$ cat src/rtl/wb_merge_queue_if.sv
// Writeback merge bus: ALU/load producer side, register-file write side,
// queue occupancy and the hazard-forwarding lookup port.
interface wb_merge_queue_if #(
   parameter int XLEN  = 32,
   parameter int REG_W = 5,
   parameter int DEPTH = 2
);
   localparam int CW = $clog2(DEPTH + 1);

   logic             alu_valid;
   logic [REG_W-1:0] alu_rd;
   logic [XLEN-1:0]  alu_data;
   logic             alu_ready;
   logic             mem_valid;
   logic [REG_W-1:0] mem_rd;
   logic [XLEN-1:0]  mem_data;
   logic             wb_en;
   logic [REG_W-1:0] wb_rd;
   logic [XLEN-1:0]  wb_data;
   logic             collision;
   logic [CW-1:0]    q_count;
   logic [REG_W-1:0] chk_rs;
   logic             chk_hit;
   logic [XLEN-1:0]  chk_data;

   modport master (
      output alu_valid, alu_rd, alu_data, mem_valid, mem_rd, mem_data, chk_rs,
      input  alu_ready, wb_en, wb_rd, wb_data, collision, q_count, chk_hit, chk_data
   );

   modport slave (
      input  alu_valid, alu_rd, alu_data, mem_valid, mem_rd, mem_data, chk_rs,
      output alu_ready, wb_en, wb_rd, wb_data, collision, q_count, chk_hit, chk_data
   );
endinterface

$ cat src/rtl/wb_merge_queue.sv
// Writeback merge unit: retires one register write per cycle, giving loads
// priority and parking displaced ALU results in a small in-order FIFO that
// can be searched for forwarding.
module wb_merge_queue #(
   parameter int XLEN  = 32,
   parameter int REG_W = 5,
   parameter int DEPTH = 2
) (
   input logic            clk,
   input logic            rst,
   wb_merge_queue_if.slave bus
);
   localparam int CW = $clog2(DEPTH + 1);
   localparam int PW = (DEPTH > 1) ? $clog2(DEPTH) : 1;

   logic [REG_W-1:0] qRd   [DEPTH];
   logic [XLEN-1:0]  qData [DEPTH];
   logic [PW-1:0]    headPtr;
   logic [PW-1:0]    tailPtr;
   logic [CW-1:0]    count;

   logic             wbEnQ;
   logic [REG_W-1:0] wbRdQ;
   logic [XLEN-1:0]  wbDataQ;
   logic             collisionQ;

   logic             aluReady;
   logic             aluEff;
   logic             memEff;
   logic             enq;
   logic             deq;
   logic             selEn;
   logic [REG_W-1:0] selRd;
   logic [XLEN-1:0]  selData;
   logic             fwdHit;
   logic [XLEN-1:0]  fwdData;

   function automatic logic [PW-1:0] bumpPtr(input logic [PW-1:0] p);
      return (p == PW'(DEPTH - 1)) ? '0 : p + 1'b1;
   endfunction

   assign aluReady = (count < CW'(DEPTH));
   assign aluEff   = bus.alu_valid && aluReady && (bus.alu_rd != '0);
   assign memEff   = bus.mem_valid && (bus.mem_rd != '0);

   // Retire selection: load first, then queue head, then direct ALU bypass.
   always_comb begin
      enq     = 1'b0;
      deq     = 1'b0;
      selEn   = 1'b0;
      selRd   = bus.mem_rd;
      selData = bus.mem_data;
      if (memEff) begin
         selEn = 1'b1;
         enq   = aluEff;
      end else if (count != '0) begin
         selEn   = 1'b1;
         deq     = 1'b1;
         selRd   = qRd[headPtr];
         selData = qData[headPtr];
         enq     = aluEff;
      end else if (aluEff) begin
         selEn   = 1'b1;
         selRd   = bus.alu_rd;
         selData = bus.alu_data;
      end
   end

   // Queue storage; contents need no reset because count gates every read.
   always_ff @(posedge clk) begin
      if (enq) begin
         qRd[tailPtr]   <= bus.alu_rd;
         qData[tailPtr] <= bus.alu_data;
      end
   end

   // Queue pointers, occupancy and registered writeback outputs.
   always_ff @(posedge clk) begin
      if (rst) begin
         headPtr    <= '0;
         tailPtr    <= '0;
         count      <= '0;
         wbEnQ      <= 1'b0;
         wbRdQ      <= '0;
         wbDataQ    <= '0;
         collisionQ <= 1'b0;
      end else begin
         if (enq) tailPtr <= bumpPtr(tailPtr);
         if (deq) headPtr <= bumpPtr(headPtr);
         count      <= count + CW'(enq) - CW'(deq);
         wbEnQ      <= selEn;
         collisionQ <= memEff && aluEff;
         if (selEn) begin
            wbRdQ   <= selRd;
            wbDataQ <= selData;
         end
      end
   end

   // Forwarding search oldest-to-youngest so the youngest match wins.
   always_comb begin
      int unsigned slot;
      slot    = 0;
      fwdHit  = 1'b0;
      fwdData = '0;
      for (int unsigned i = 0; i < DEPTH; i++) begin
         slot = (32'(headPtr) + i) % DEPTH;
         if ((i < 32'(count)) && (bus.chk_rs != '0) && (qRd[slot[PW-1:0]] == bus.chk_rs)) begin
            fwdHit  = 1'b1;
            fwdData = qData[slot[PW-1:0]];
         end
      end
   end

   assign bus.alu_ready = aluReady;
   assign bus.wb_en     = wbEnQ;
   assign bus.wb_rd     = wbRdQ;
   assign bus.wb_data   = wbDataQ;
   assign bus.collision = collisionQ;
   assign bus.q_count   = count;
   assign bus.chk_hit   = fwdHit;
   assign bus.chk_data  = fwdData;
endmodule

$ cat src/flat_wrapper.sv
// flat-port wrapper written by rule: the top's interface ports become plain ports
module wb_merge_queue_flat 
#(
   parameter int XLEN  = 32,
   parameter int REG_W = 5,
   parameter int DEPTH = 2
)
  (clk, rst, bus_alu_valid, bus_alu_rd, bus_alu_data, bus_mem_valid, bus_mem_rd, bus_mem_data, bus_chk_rs, bus_alu_ready, bus_wb_en, bus_wb_rd, bus_wb_data, bus_collision, bus_q_count, bus_chk_hit, bus_chk_data);
  wb_merge_queue_if #(.XLEN(XLEN), .REG_W(REG_W), .DEPTH(DEPTH)) bus_i ();
  input logic clk;
  input logic rst;
  input wire logic [$bits(bus_i.alu_valid)-1:0] bus_alu_valid;
  input wire logic [$bits(bus_i.alu_rd)-1:0] bus_alu_rd;
  input wire logic [$bits(bus_i.alu_data)-1:0] bus_alu_data;
  input wire logic [$bits(bus_i.mem_valid)-1:0] bus_mem_valid;
  input wire logic [$bits(bus_i.mem_rd)-1:0] bus_mem_rd;
  input wire logic [$bits(bus_i.mem_data)-1:0] bus_mem_data;
  input wire logic [$bits(bus_i.chk_rs)-1:0] bus_chk_rs;
  output wire logic [$bits(bus_i.alu_ready)-1:0] bus_alu_ready;
  output wire logic [$bits(bus_i.wb_en)-1:0] bus_wb_en;
  output wire logic [$bits(bus_i.wb_rd)-1:0] bus_wb_rd;
  output wire logic [$bits(bus_i.wb_data)-1:0] bus_wb_data;
  output wire logic [$bits(bus_i.collision)-1:0] bus_collision;
  output wire logic [$bits(bus_i.q_count)-1:0] bus_q_count;
  output wire logic [$bits(bus_i.chk_hit)-1:0] bus_chk_hit;
  output wire logic [$bits(bus_i.chk_data)-1:0] bus_chk_data;
  assign bus_i.alu_valid = bus_alu_valid;
  assign bus_i.alu_rd = bus_alu_rd;
  assign bus_i.alu_data = bus_alu_data;
  assign bus_i.mem_valid = bus_mem_valid;
  assign bus_i.mem_rd = bus_mem_rd;
  assign bus_i.mem_data = bus_mem_data;
  assign bus_i.chk_rs = bus_chk_rs;
  assign bus_alu_ready = bus_i.alu_ready;
  assign bus_wb_en = bus_i.wb_en;
  assign bus_wb_rd = bus_i.wb_rd;
  assign bus_wb_data = bus_i.wb_data;
  assign bus_collision = bus_i.collision;
  assign bus_q_count = bus_i.q_count;
  assign bus_chk_hit = bus_i.chk_hit;
  assign bus_chk_data = bus_i.chk_data;
  wb_merge_queue #(.XLEN(XLEN), .REG_W(REG_W), .DEPTH(DEPTH)) u_core (.clk(clk), .rst(rst), .bus(bus_i));
endmodule
$ cat config.mk
export PLATFORM = ihp-sg13g2
export DESIGN_NAME = wb_merge_queue_flat
export DESIGN_NICKNAME = d
export VERILOG_FILES = /design/src/rtl/wb_merge_queue_if.sv /design/src/rtl/wb_merge_queue.sv /design/src/flat_wrapper.sv
export SDC_FILE = /design/constraint.sdc
export NUM_CORES = 1
export LEC_CHECK = 0
export ABC_AREA = 1
export BUFFER_PORTS_ARGS = -buffer_cell sg13g2_buf_2
export CORE_MARGIN = 22
export CORE_UTILIZATION = 50
export DETAILED_ROUTE_END_ITERATION = 7
export GPL_TIMING_DRIVEN = 1
export PLACE_DENSITY = 0.81
export SYNTH_ARGS = -nofsm -noshare
export SYNTH_HDL_FRONTEND = slang
export SYNTH_SLANG_ARGS = --single-unit
$ cat constraint.sdc
create_clock -name clk -period 2.5 [get_ports clk]
set_input_delay 0.25 -clock clk [delete_from_list [all_inputs] [get_ports clk]]
set_output_delay 0.25 -clock clk [all_outputs]
set_load 0.05 [all_outputs]
Word-level counts from Yosys, hierarchy flattened:

Memories as Yosys holds them, arrays and structs flattened. A register that Yosys moved wholly into a read port is not among the register bits.
Cells that the tools add are included.

* register bits after elaboration: 43
* input bits: 83
* bits in writable memories: 74
* word-level logic and storage cells: 56
* output and inout port bits: 75
* memories kept: 2

Memory list
* u_core.qData: words 2, width 32, rd ports 2, clocked after memory_dff 1, wr ports 1, line wb_merge_queue.sv:17 `logic [XLEN-1:0] qData [DEPTH];`
* u_core.qRd: words 2, width 5, rd ports 2, clocked after memory_dff 1, wr ports 1, line wb_merge_queue.sv:16 `logic [REG_W-1:0] qRd [DEPTH];`

* $lt $le $gt $ge: 3
* equal/unequal tests: 2
* reduce and logical (&&, ||, !) cells: 12
* mux-type cells: 25
* add/subtract/negate cells: 5

Operator list (count)
* $mux W32: 5
* $mux W1: 17
* $mux W5: 3
* $reduce_bool A5 Y1: 3
* $eq A5 B5 Y1: 2
* $logic_and A1 B1 Y1: 8
* $lt A1 B2 Y1 const A: 2
* $add A1 B1 Y1 const B: 3
* $add A2 B1 Y2: 1
* $lt A2 B2 Y1 const B: 1
* $reduce_bool A2 Y1: 1
* $sub A2 B1 Y2: 1

Depth between registers and ports, before layout:

Gate-level depths: netlist of run 1.

* depth in word-level cells: 7
* depth in mapped cells: 11
* mapped depth without buffers: 9

Least setup slack after synthesis of run 1:

OpenSTA, ideal clock, no wires.

* path kind: reg-to-output
* from: register u_core.count[1], in the netlist u_core.bus.q_count[1]
* to: output port bus_chk_data[22]
* arrival: 1385 ps
* data required time: 2250 ps
* buffers on the path: 2
* cell stages (with the launch flop): 9
* path slack: 865 ps
* path through: dfrbpq_1 -> inv_1 -> a21oi_1 -> nand2_2 -> nand3b_1 -> buf_2 -> buf_2 -> nand2_1 -> nand2_1

* cells in the longest elaborated chain, start to end: 5
* elaborated cells on any way between the ends: 8
* classes of those cells: 2 x order compare; 2 x mux; 4 x reduce/logical

Ends and longest elaborated chain
* start: declaration: line wb_merge_queue.sv:20 `logic [CW-1:0] count;`
* start signal: assignment: line wb_merge_queue.sv:90 `count <= count + CW'(enq) - CW'(deq);`
* $lt A1 B2 Y1: line wb_merge_queue.sv:108 `if ((i < 32'(count)) && (bus.chk_rs != '0) && (qRd[slot[PW-1:0]] == bus.chk_rs)) begin`
* $logic_and A1 B1 Y1 (2 in a row): line wb_merge_queue.sv:108
* $mux W32: line wb_merge_queue.sv:108
* $mux W32 *: line wb_merge_queue.sv:108
* end: declaration: line flat_wrapper.sv:26 `output wire logic [$bits(bus_i.chk_data)-1:0] bus_chk_data;`

Mark *: on every way between the ends. The rest lies on a longest branch, timed or not.

Worst setup path in the final report of run 1:

* from: register u_core.headPtr
* to: output port bus_chk_data[14]

* cells in the longest elaborated chain, start to end: 5
* elaborated cells on any way between the ends: 6
* classes of those cells: 1 x add/sub; 1 x eq/ne; 1 x mux; 1 x reduce/logical; 2 x memory

Ends and longest elaborated chain
* start: declaration: line wb_merge_queue.sv:18 `logic [PW-1:0] headPtr;`
* start signal: assignment: line wb_merge_queue.sv:89 `if (deq) headPtr <= bumpPtr(headPtr);`
* $add A1 B1 Y1 *: line wb_merge_queue.sv:107 `slot = (32'(headPtr) + i) % DEPTH;`
* $mem_v2 Z2 W5
* $eq A5 B5 Y1: line wb_merge_queue.sv:108
* $logic_and A1 B1 Y1: line wb_merge_queue.sv:108
* $mux W32 *: line wb_merge_queue.sv:108

Marks and branches as above.

==> impl_results.md, run 1 <==
* Outcome: finished, violations left
* Failing checks: fanout limit
* Via count at 7599
* CTS Buf Count at 49
* Remaining DRCs at 0
* Clock buffer depth at 3
* CP delay by family, top: buffers and inverters
* Critical Path AT at 2.07 ns
* Initial antenna violation count at 0
* Gr usage total at 10.6%
* Antenna Cells at 0
* IR drop worst, VDD at 0.0120 V
* Yosys reg bits at 118
* Metal2 Routed Length at 16900 um
* CORE AREA at 25600 um^2
* Static leakage at 630 nW
* R2R Setup Slk at 0.76 ns
* Layout area overhead at 29.4%
* Number of cell rows at 42
* Area leader, netlist: dfrbpq_1
* Die area at 42300 um^2
* Hold crit path type: in -> reg
* Fin crit period at 2.32 ns
* Clock power frac at 35.2%
* Pwr Total at 7.60 mW
* Metal3 Routed Length at 15300 um
* Setup crit start kind: flip-flop
* Power per cell area at 449 nW/um^2
* Fin nets at 1439
* Initial DRC count at 492
* # IOs at 158
* Die Wd at 206 um
* Sw Ratio at 25.9%
* R2R Path End: u_core.bus.wb_data[16]
* CP required at 2.25 ns
* Initial Util at 51.1%
* HP Start: rst
* First-pass detailed-route iteration total at 5
* CP endpoint kind: primary output
* Synth cell types at 25
* Setup TNS at 0 ns
* Top cell type's share of synthesized area at 44.2%
* CP Class: reg -> out
* Largest net degree at the start of global routing at 17
* Most used cell, CP: buf_1
* Seq pwr share at 45.5%
* Via density at 5.57
* DRT antenna net count at 0
* Clock Latency Late Sink at 0.37 ns
* Worst slew margin at 86.8%
* Post-cts hold buffer count at 0
* CP Cell Sequence: buf_1, nor2_1, a21oi_1, xnor2_1, nor2_2, buf_1, buf_1, buf_1, nand3_1, nand2_1, buf_2
* Highest routed layer: Metal5
* Clock sink total at 118
* Clock Skews at 0.00842 ns
* CTS tree: done
* Post-synthesis sequential area ratio at 44.2%
* WL final at 33900 um
* Global-route wire length before repair at 51300 um
* Final Instance Count excl. Fillers at 1364
* Clock transition at path regs at 0.03 ns
* Routed length on Metal4 at 1730 um
* Hold EP: u_core.bus.wb_data[6]
* Post-Syn Area per Cell at 13.2 um^2
* Wire length per cell at 24.9 um
* H-tree levels at 5
* Largest cells by area after synthesis: dfrbpq_1, nand2_1, o21ai_1
* R2R depth at 9
* RR Startpoint: u_core.bus.q_count[1]
* NetSw at 1.97 mW
* Aggregate global routing overflow at 0
* RD Place Congestion at 0.554
* Final core utilization at 66.1%
* Critical-path top delay cell: buf_1
* Buf/Inv on CP at 5
* Combinational share of power at 19.3%
* Layout cell share with drive strength beyond 1 at 16.3%
* Hpwl dp at 26700 um
* Die Y at 206 um
* Clock root cell: buf_8
* Fin. Hold Viols at 0
* Yosys warnings at 1
* Slew Viols, Final at 0
* Post-synth design cell area at 13100 um^2
* Worst stage delay on the critical path at 0.21 ns
* Synthesized instance count at 994
* Via count of the first global-routing pass at 7406
* Crit path launch: u_core.headPtr
* Internal power at 5.63 mW
* Inst Count DP at 1298
* Tapcells at 0
* Worst slew pin tran at 0.332 ns
* Port Buffers at 157
* Fmax at 431 MHz
* Levels on crit path at 11
* Setup-violating endpoint count in the final report at 0
* Period utilization at 92.9%
* Max-fanout violation count at 1
* Hold path cells at 2
* Max Cap Viol at 0
* Crit path max fanout at 8
==> power groups by stage <==
| stage | Combinational, mW | Clock (mW) | Sequential (mW) |
|---|---|---|---|
| 3_5_place_dp | 1.43 | 0 | 3.47 |
| 4_1_cts | 1.45 | 2.69 | 3.45 |
| 6_report | 1.47 | 2.68 | 3.45 |
| 3_3_place_gp | 1.39 | 0 | 3.46 |
| 5_1_grt | 1.63 | 2.79 | 3.49 |
| 2_1_floorplan | 0.937 | 0 | 3.54 |
==> per-layer routing <==
layer / global-route usage (%) / vias to the layer above
Metal5: 0 / -
Metal1: - / 3929
Metal3: 17.0 / 266
Metal4: 0.157 / 6
Metal2: 26.2 / 3398
==> synthesized netlist by cell type (all sizes together) <==
library cell,n
a21oi,50
buf,76
dfrbpq,118
inv,86
mux2,1
nand2,288
nand2b,32
nand3,94
nand3b,1
nor2,23
nor2b,3
nor3,35
o21ai,177
tiehi,1
xnor2,8
xor2,1
==> area by class of cell <==
class	count	area [um^2]
Fill cell	1403	8680
Multi-Input combinational cell	713	6000
Sequential cell	118	5780
Timing Repair Buffer	270	2260
Clock buffer	49	1500
Tie cell	118	856
Inverter	86	472
Clock inverter	10	54.4
==> metrics by stage <==
stage | setup slack (ns) | hold slack, ns | cell area [um^2]
finish | 0.177 | 0.0741 | 16900
global route | -0.0193 | 0.0453 | 16900
CTS | 0.143 | 0.0464 | 16900
detailed placement | 0.555 | 0.283 | 15300
global placement | 0.612 | 0.279 | 15300
floorplan | 0.865 | 0.267 | 13900
==> registers in the layout, indices dropped and copies added (netlist names), 2 cells and up, named ones only <==
register	flops
u_core.qData	64
u_core.bus.q_count	2
u_core.bus.wb_data	32
u_core.qRd	10
u_core.bus.wb_rd	5
==> worst register-to-register path, stage by stage (launching register included) <==
cell      delay, ns
dfrbpq_1       0.21
nor2b_1        0.10
nand2_1        0.23
nand2_1        0.09
nand2_1        0.30
buf_2          0.24
buf_1          0.18
nand2b_1       0.07
nand3_1        0.09
a21oi_1        0.08
==> kinds of logic (layout without fill, tap and decap cells) <==
group	count (synthesis)	after routing	synth area share [%]
mux	1	1	0.139
buf+inv	162	415	9.88
simple gates	476	476	29.0
other cells	1	118	0.0555
compound gates	227	227	15.8
xor+xnor	9	9	0.999
flops	118	118	44.2
==> how the worst max path moves through the flow <==
stage,end,slack (ns)
3_3_place_gp,bus_chk_data[14],0.61
6_report,bus_chk_data[14],0.18
2_1_floorplan,bus_chk_data[22],0.86
3_5_place_dp,bus_chk_data[12],0.56
4_1_cts,bus_chk_data[12],0.14
5_1_grt,bus_chk_data[29],-0.02
==> timing repair <==
action | CTS | global route
resized for setup | 0 | 2
setup buffers | 0 | 7
setup endpoints to repair | 0 | 13
==> layout by cell type, fill, tap and decap left out, drive strengths merged <==
cell type	Yosys	final
a21oi	50	50
buf	76	319
dfrbpq	118	118
inv	86	96
mux2	1	1
nand2	288	288
nand2b	32	32
nand3	94	94
nand3b	1	1
nor2	23	23
nor2b	3	3
nor3	35	35
o21ai	177	177
tiehi	1	118
xnor2	8	8
xor2	1	1
No activity file was read; power rests on OpenSTA's default activity.
==> run 2, diff against run 1 <==
MAX_ROUTING_LAYER = Metal4   (was unset)
clock period = 2.9 ns   (was 2.5 ns; I/O delays follow)
==> run 2 against run 1 <==
- the run still ends with fanout limit unresolved
- clock-buffer cell count unchanged
- first-iteration DRC count shrank 3.0%
- non-clock buffer count fell by 10
- utilization is 0.34 points lower
- clock skew rose by 0.00085 ns
==> impl_results.md, run 2 (synthesis results as in run 1) <==
* CP required at 2.61 ns
* Fin crit period at 2.52 ns
* Placed instance area at 15300 um^2
* WL final at 33700 um
* Die Wd at 206 um
* Static leakage at 650 nW
* IR drop worst, VDD at 0.00611 V
* Crit path max fanout at 8
* Max-fanout violation count at 1
* Max Cap Viol at 0
* Clock Skews at 0.00927 ns
* Most frequent cells in the layout: nand2_1, o21ai_1, buf_2
* Routed length on Metal4 at 1310 um
* Seq pwr share at 45.6%
* Largest net degree at the start of global routing at 17
* Setup TNS at 0 ns
* Resize count post-CTS at 0
* RD Place Congestion at 0.682
* Design area at 16800 um^2
* Area occupied by multi-input gates at 5990 um^2
* DRT antenna net count at 0
* FILL cells at 1358
* Via count of the first global-routing pass at 7503
* RSZ-0062 raised after global routing: false
* Hold crit path type: in -> reg
* Final worst slack at 0.379 ns
* Sw Ratio at 25.8%
* Initial DRC count at 477
* Initial antenna violation count at 0
* Clock transition at path regs at 0.02 ns
* Via count at 7641
* # IOs at 158
* Initial Util at 51.1%
* Antenna Cells at 0
* Setup-violating endpoint count in the final report at 0
* Layout cell share with drive strength beyond 1 at 15.9%
* CTS tree: done
* Largest register by flop count: u_core.qData
* Min Hold Slack at 0.0718 ns
* Remaining DRCs at 0
* Failing checks: fanout limit
* Clock power frac at 35.2%
* CP endpoint kind: primary output
* Inst Count DP at 1295
* Die area at 42300 um^2
* Most common cell after layout, fill and taps aside: nand2_1
* Global-route wire length before repair at 51200 um
* Internal power at 4.85 mW
* Critical Path AT at 2.23 ns
* Post-cts hold buffer count at 0
* Setup crit start kind: flip-flop
* First-pass detailed-route iteration total at 5
* Number of cell rows at 42
* Aggregate global routing overflow at 0
* Power per cell area at 388 nW/um^2
* Setup WS pre-CTS at 0.787 ns
* Via density at 5.64
* Fin. Hold Viols at 0
* Pwr Total at 6.54 mW
* Port Buffers at 157
* Max FFs per register at 64
* Outcome: finished, violations left
* Clock buffer depth at 3
* Fmax at 397 MHz
* Metal2 Routed Length at 16900 um
* CTS Buf Count at 49
* NetSw at 1.69 mW
* Die Y at 206 um
* Clock sink total at 118
* Hpwl dp at 26500 um
* Slew Viols, Final at 0
* Metal3 Routed Length at 15500 um
* CORE AREA at 25600 um^2
* Worst slew pin tran at 0.298 ns
* Period utilization at 86.9%
* Layout area overhead at 28.8%
* Final Instance Count excl. Fillers at 1354
* Wire length per cell at 24.9 um
* Sequential Area at 5780 um^2
* Tapcells at 0
* Worst slew margin at 88.1%
* Gr usage total at 14.6%
* H-tree levels at 5
* # Post-CTS Setup Buffers at 0
* Combinational share of power at 19.2%
* CP Class: reg -> out
* Clock Latency Late Sink at 0.37 ns
* Clock root cell: buf_8
* Final core utilization at 65.7%
* Fin nets at 1429
-- run 2: cell count changes in the layout (fill, tap and decap cells not counted), sizes merged --
cell / delta
buf: -10
-- run 2: critical path: stages (launching register included) --
cell,delay (ns)
dfrbpq_1,0.25
buf_1,0.20
nand2_1,0.09
o21ai_1,0.08
xnor2_1,0.09
nor2_1,0.09
nand2_2,0.17
buf_1,0.18
buf_1,0.16
buf_1,0.18
nor3_1,0.12
nand2_1,0.07
nand2_1,0.04
buf_2,0.14
-- run 2: worst paths after layout --
check / from / to / slack [ns] / cells past startpoint
worst min register to register: u_core.qData[1][19] / u_core.qData[1][19] / 0.29 / 2
worst max register to register: u_core.bus.q_count[1] / u_core.qData[0][27] / 1.08 / 10
worst max-delay path: flip-flop / bus_chk_data[18] / 0.38 / 13
worst min-delay path: rst / u_core.bus.wb_data[1] / 0.07 / 2
-- run 2: cell type report --
| class | count | area share [%] |
|---|---|---|
| sequential | 118 | 34.3 |
| multi-input combinational | 713 | 35.6 |
| timing repair buffer | 260 | 12.9 |
| clock inverter | 10 | 0.323 |
| clock buffer | 49 | 8.94 |
| inverter | 86 | 2.80 |
| tie | 118 | 5.09 |
-- run 2: per-layer routing --
| layer | vias to the layer above | global-route usage (%) | share of wire (%) |
|---|---|---|---|
| Metal1 | 3917 | - | - |
| Metal3 | 263 | 17.4 | 46 |
| Metal2 | 3461 | 25.5 | 50 |
| Metal5 | - | - | 0 |
| Metal4 | 0 | 0.126 | 3.9 |
-- run 2: power groups by stage --
stage | Clock (mW) | Sequential, mW | Combinational, mW
3_5_place_dp | 0 | 2.99 | 1.22
4_1_cts | 2.31 | 2.98 | 1.24
6_report | 2.30 | 2.98 | 1.25
5_1_grt | 2.40 | 3.01 | 1.39
3_3_place_gp | 0 | 2.98 | 1.20
2_1_floorplan | 0 | 3.06 | 0.807
==> run 3, diff against run 2 <==
ABC_AREA = unset   (was 1)
==> run 3 against run 2 <==
- the run still ends with fanout limit unresolved
- utilization fell by 1.7 points
- first-iteration DRC count is 42% lower
- clock-buffer cell count unchanged
- largest cell class unchanged
==> impl_results.md, run 3 <==
* Most frequent cells after synthesis: mux2_1, dfrbpq_1, nand2_1, a21oi_1, o21ai_1
* Layout area overhead at 24.8%
* Worst slew pin tran at 0.828 ns
* Antenna Cells at 0
* Clock buffer depth at 3
* IR drop worst, VDD at 0.00753 V
* Port Buffers at 157
* CORE AREA at 25800 um^2
* Via density at 5.74
* Gr usage total at 13.6%
* Area leader, netlist: dfrbpq_1
* Clock transition at path regs at 0.02 ns
* Die Wd at 207 um
* CP endpoint kind: primary output
* RD Place Congestion at 0.695
* Fin. Hold Viols at 0
* Synth cell types at 32
* Synthesized instance count at 749
* Clock power frac at 38.0%
* Most frequent cells in the layout: buf_2, mux2_1, dfrbpq_1, tiehi, nand2_1
* Combinational share of power at 15.0%
* Failing checks: fanout limit
* Via count at 6224
* RSZ-0062 raised after global routing: false
* Most frequent cell after synthesis: mux2_1
* CTS Buf Count at 49
* DRT antenna net count at 0
* Clock sink total at 118
* Fin crit period at 2.43 ns
* Setup-violating endpoint count in the final report at 0
* Post-synthesis sequential area ratio at 43.7%
* Initial DRC count at 279
* Initial Util at 51.3%
* Max-fanout violation count at 1
* Yosys reg bits at 118
* Wire length per cell at 28.9 um
* Period utilization at 83.9%
* Resize count post-CTS at 0
* Ys flop type: dfrbpq_1
* # IOs at 158
* Most common cell after layout, fill and taps aside: buf_2
* First-pass detailed-route iteration total at 5
* Hpwl dp at 24400 um
* Via count of the first global-routing pass at 6504
* CP Class: reg -> out
* Fmax at 411 MHz
* # Post-CTS Setup Buffers at 0
* Setup crit start kind: flip-flop
* Layout cell share with drive strength beyond 1 at 20.3%
* CTS tree: done
* Sw Ratio at 21.4%
* Outcome: finished, violations left
* Final core utilization at 64.1%
* Aggregate global routing overflow at 0
* Internal power at 4.75 mW
* Clock Latency Late Sink at 0.37 ns
* Static leakage at 687 nW
* Yosys warnings at 1
* Clock Skews at 0.00568 ns
* Tapcells at 0
* Largest net degree at the start of global routing at 17
* Post-cts hold buffer count at 0
* Global-route wire length before repair at 46600 um
* Initial antenna violation count at 0
* Setup TNS at 0 ns
* Top cell type's share of synthesized area at 43.7%
* CP required at 2.61 ns
* Crit path max fanout at 8
* Remaining DRCs at 0
* WL final at 31400 um
* Hold crit path type: in -> reg
* Largest cells by area after synthesis: dfrbpq_1, mux2_1, buf_8
* Max Cap Viol at 0
* Die Y at 207 um
* Power per cell area at 366 nW/um^2
* Largest register by flop count: u_core.qData
* Worst slew margin at 67.0%
* Post-Syn Area per Cell at 17.6 um^2
* Post-synth design cell area at 13200 um^2
* Die area at 42700 um^2
* H-tree levels at 5
* Slew Viols, Final at 0
* NetSw at 1.29 mW
* Seq pwr share at 47.1%
* Max FFs per register at 64
* Clock root cell: buf_8
* Fin nets at 1160
* Critical Path AT at 2.14 ns
* Number of cell rows at 42
[run 3: cells by family (layout without fill, tap and decap cells)]
logic type | count (synthesis) | count (layout) | synth area share (%)
AO/OA/AOI/OAI | 147 | 147 | 10.7
XOR/XNOR | 12 | 12 | 1.32
buffers and inverters | 97 | 316 | 9.30
flip-flops | 118 | 118 | 43.7
multiplexers | 150 | 150 | 20.6
other | 1 | 118 | 0.0549
AND/OR/NAND/NOR | 224 | 224 | 14.3
[run 3: cell type report]
cell class	instances	area, um^2
fillers	1304	9260
multi-input cells	533	6200
flip-flops and latches	118	5780
repair buffers	229	1950
clock buffers	49	1500
tie cells	118	856
inverters	28	154
clock inverters	10	54.4
[run 3: worst max-delay path, stage by stage (launching register included)]
cell,delay [ns]
dfrbpq_1,0.26
mux2_1,0.21
xnor2_1,0.08
nand4_1,0.14
nor2_1,0.20
buf_1,0.25
buf_1,0.28
mux2_1,0.22
buf_2,0.14
[run 3: power by group through the flow]
| stage | registers (mW) | logic (mW) | clock network (mW) |
|---|---|---|---|
| 6_report | 2.85 | 0.904 | 2.29 |
| 5_1_grt | 2.88 | 0.981 | 2.40 |
| 4_1_cts | 2.84 | 0.899 | 2.31 |
| 3_5_place_dp | 2.86 | 0.891 | 0 |
| 3_3_place_gp | 2.84 | 0.873 | 0 |
| 2_1_floorplan | 2.88 | 0.647 | 0 |
[run 3: per-layer routing]
metal | up-vias | global-route usage, % | wire [um]
Metal5 | - | - | 0
Metal2 | 2798 | 24.1 | 16200
Metal1 | 3251 | - | -
Metal4 | 0 | 0.188 | 1090
Metal3 | 175 | 15.8 | 14100
[run 3: worst paths after layout]
check        slack (ns)                     to  depth (start not counted)                   from
max                0.47       bus_chk_data[16]                          8         u_core.headPtr
min                0.12         u_core.tailPtr                          2                    rst
max reg2reg        1.15  u_core.bus.wb_data[8]                          7  u_core.bus.q_count[1]
min reg2reg        0.28  u_core.bus.wb_data[1]                          2  u_core.bus.wb_data[1]
[run 3: metrics by stage]
step	cell area (um^2)	setup slack, ns	total power [mW]	hold WS (ns)	cells
2_1_floorplan	14100	1.43	3.53	0.309	866
3_3_place_gp	14900	0.889	3.71	0.270	1026
3_5_place_dp	14900	0.840	3.75	0.275	1026
4_1_cts	16500	0.445	6.06	0.0901	1085
5_1_grt	16500	0.310	6.25	0.0877	1085
6_report	16500	0.468	6.04	0.115	1085
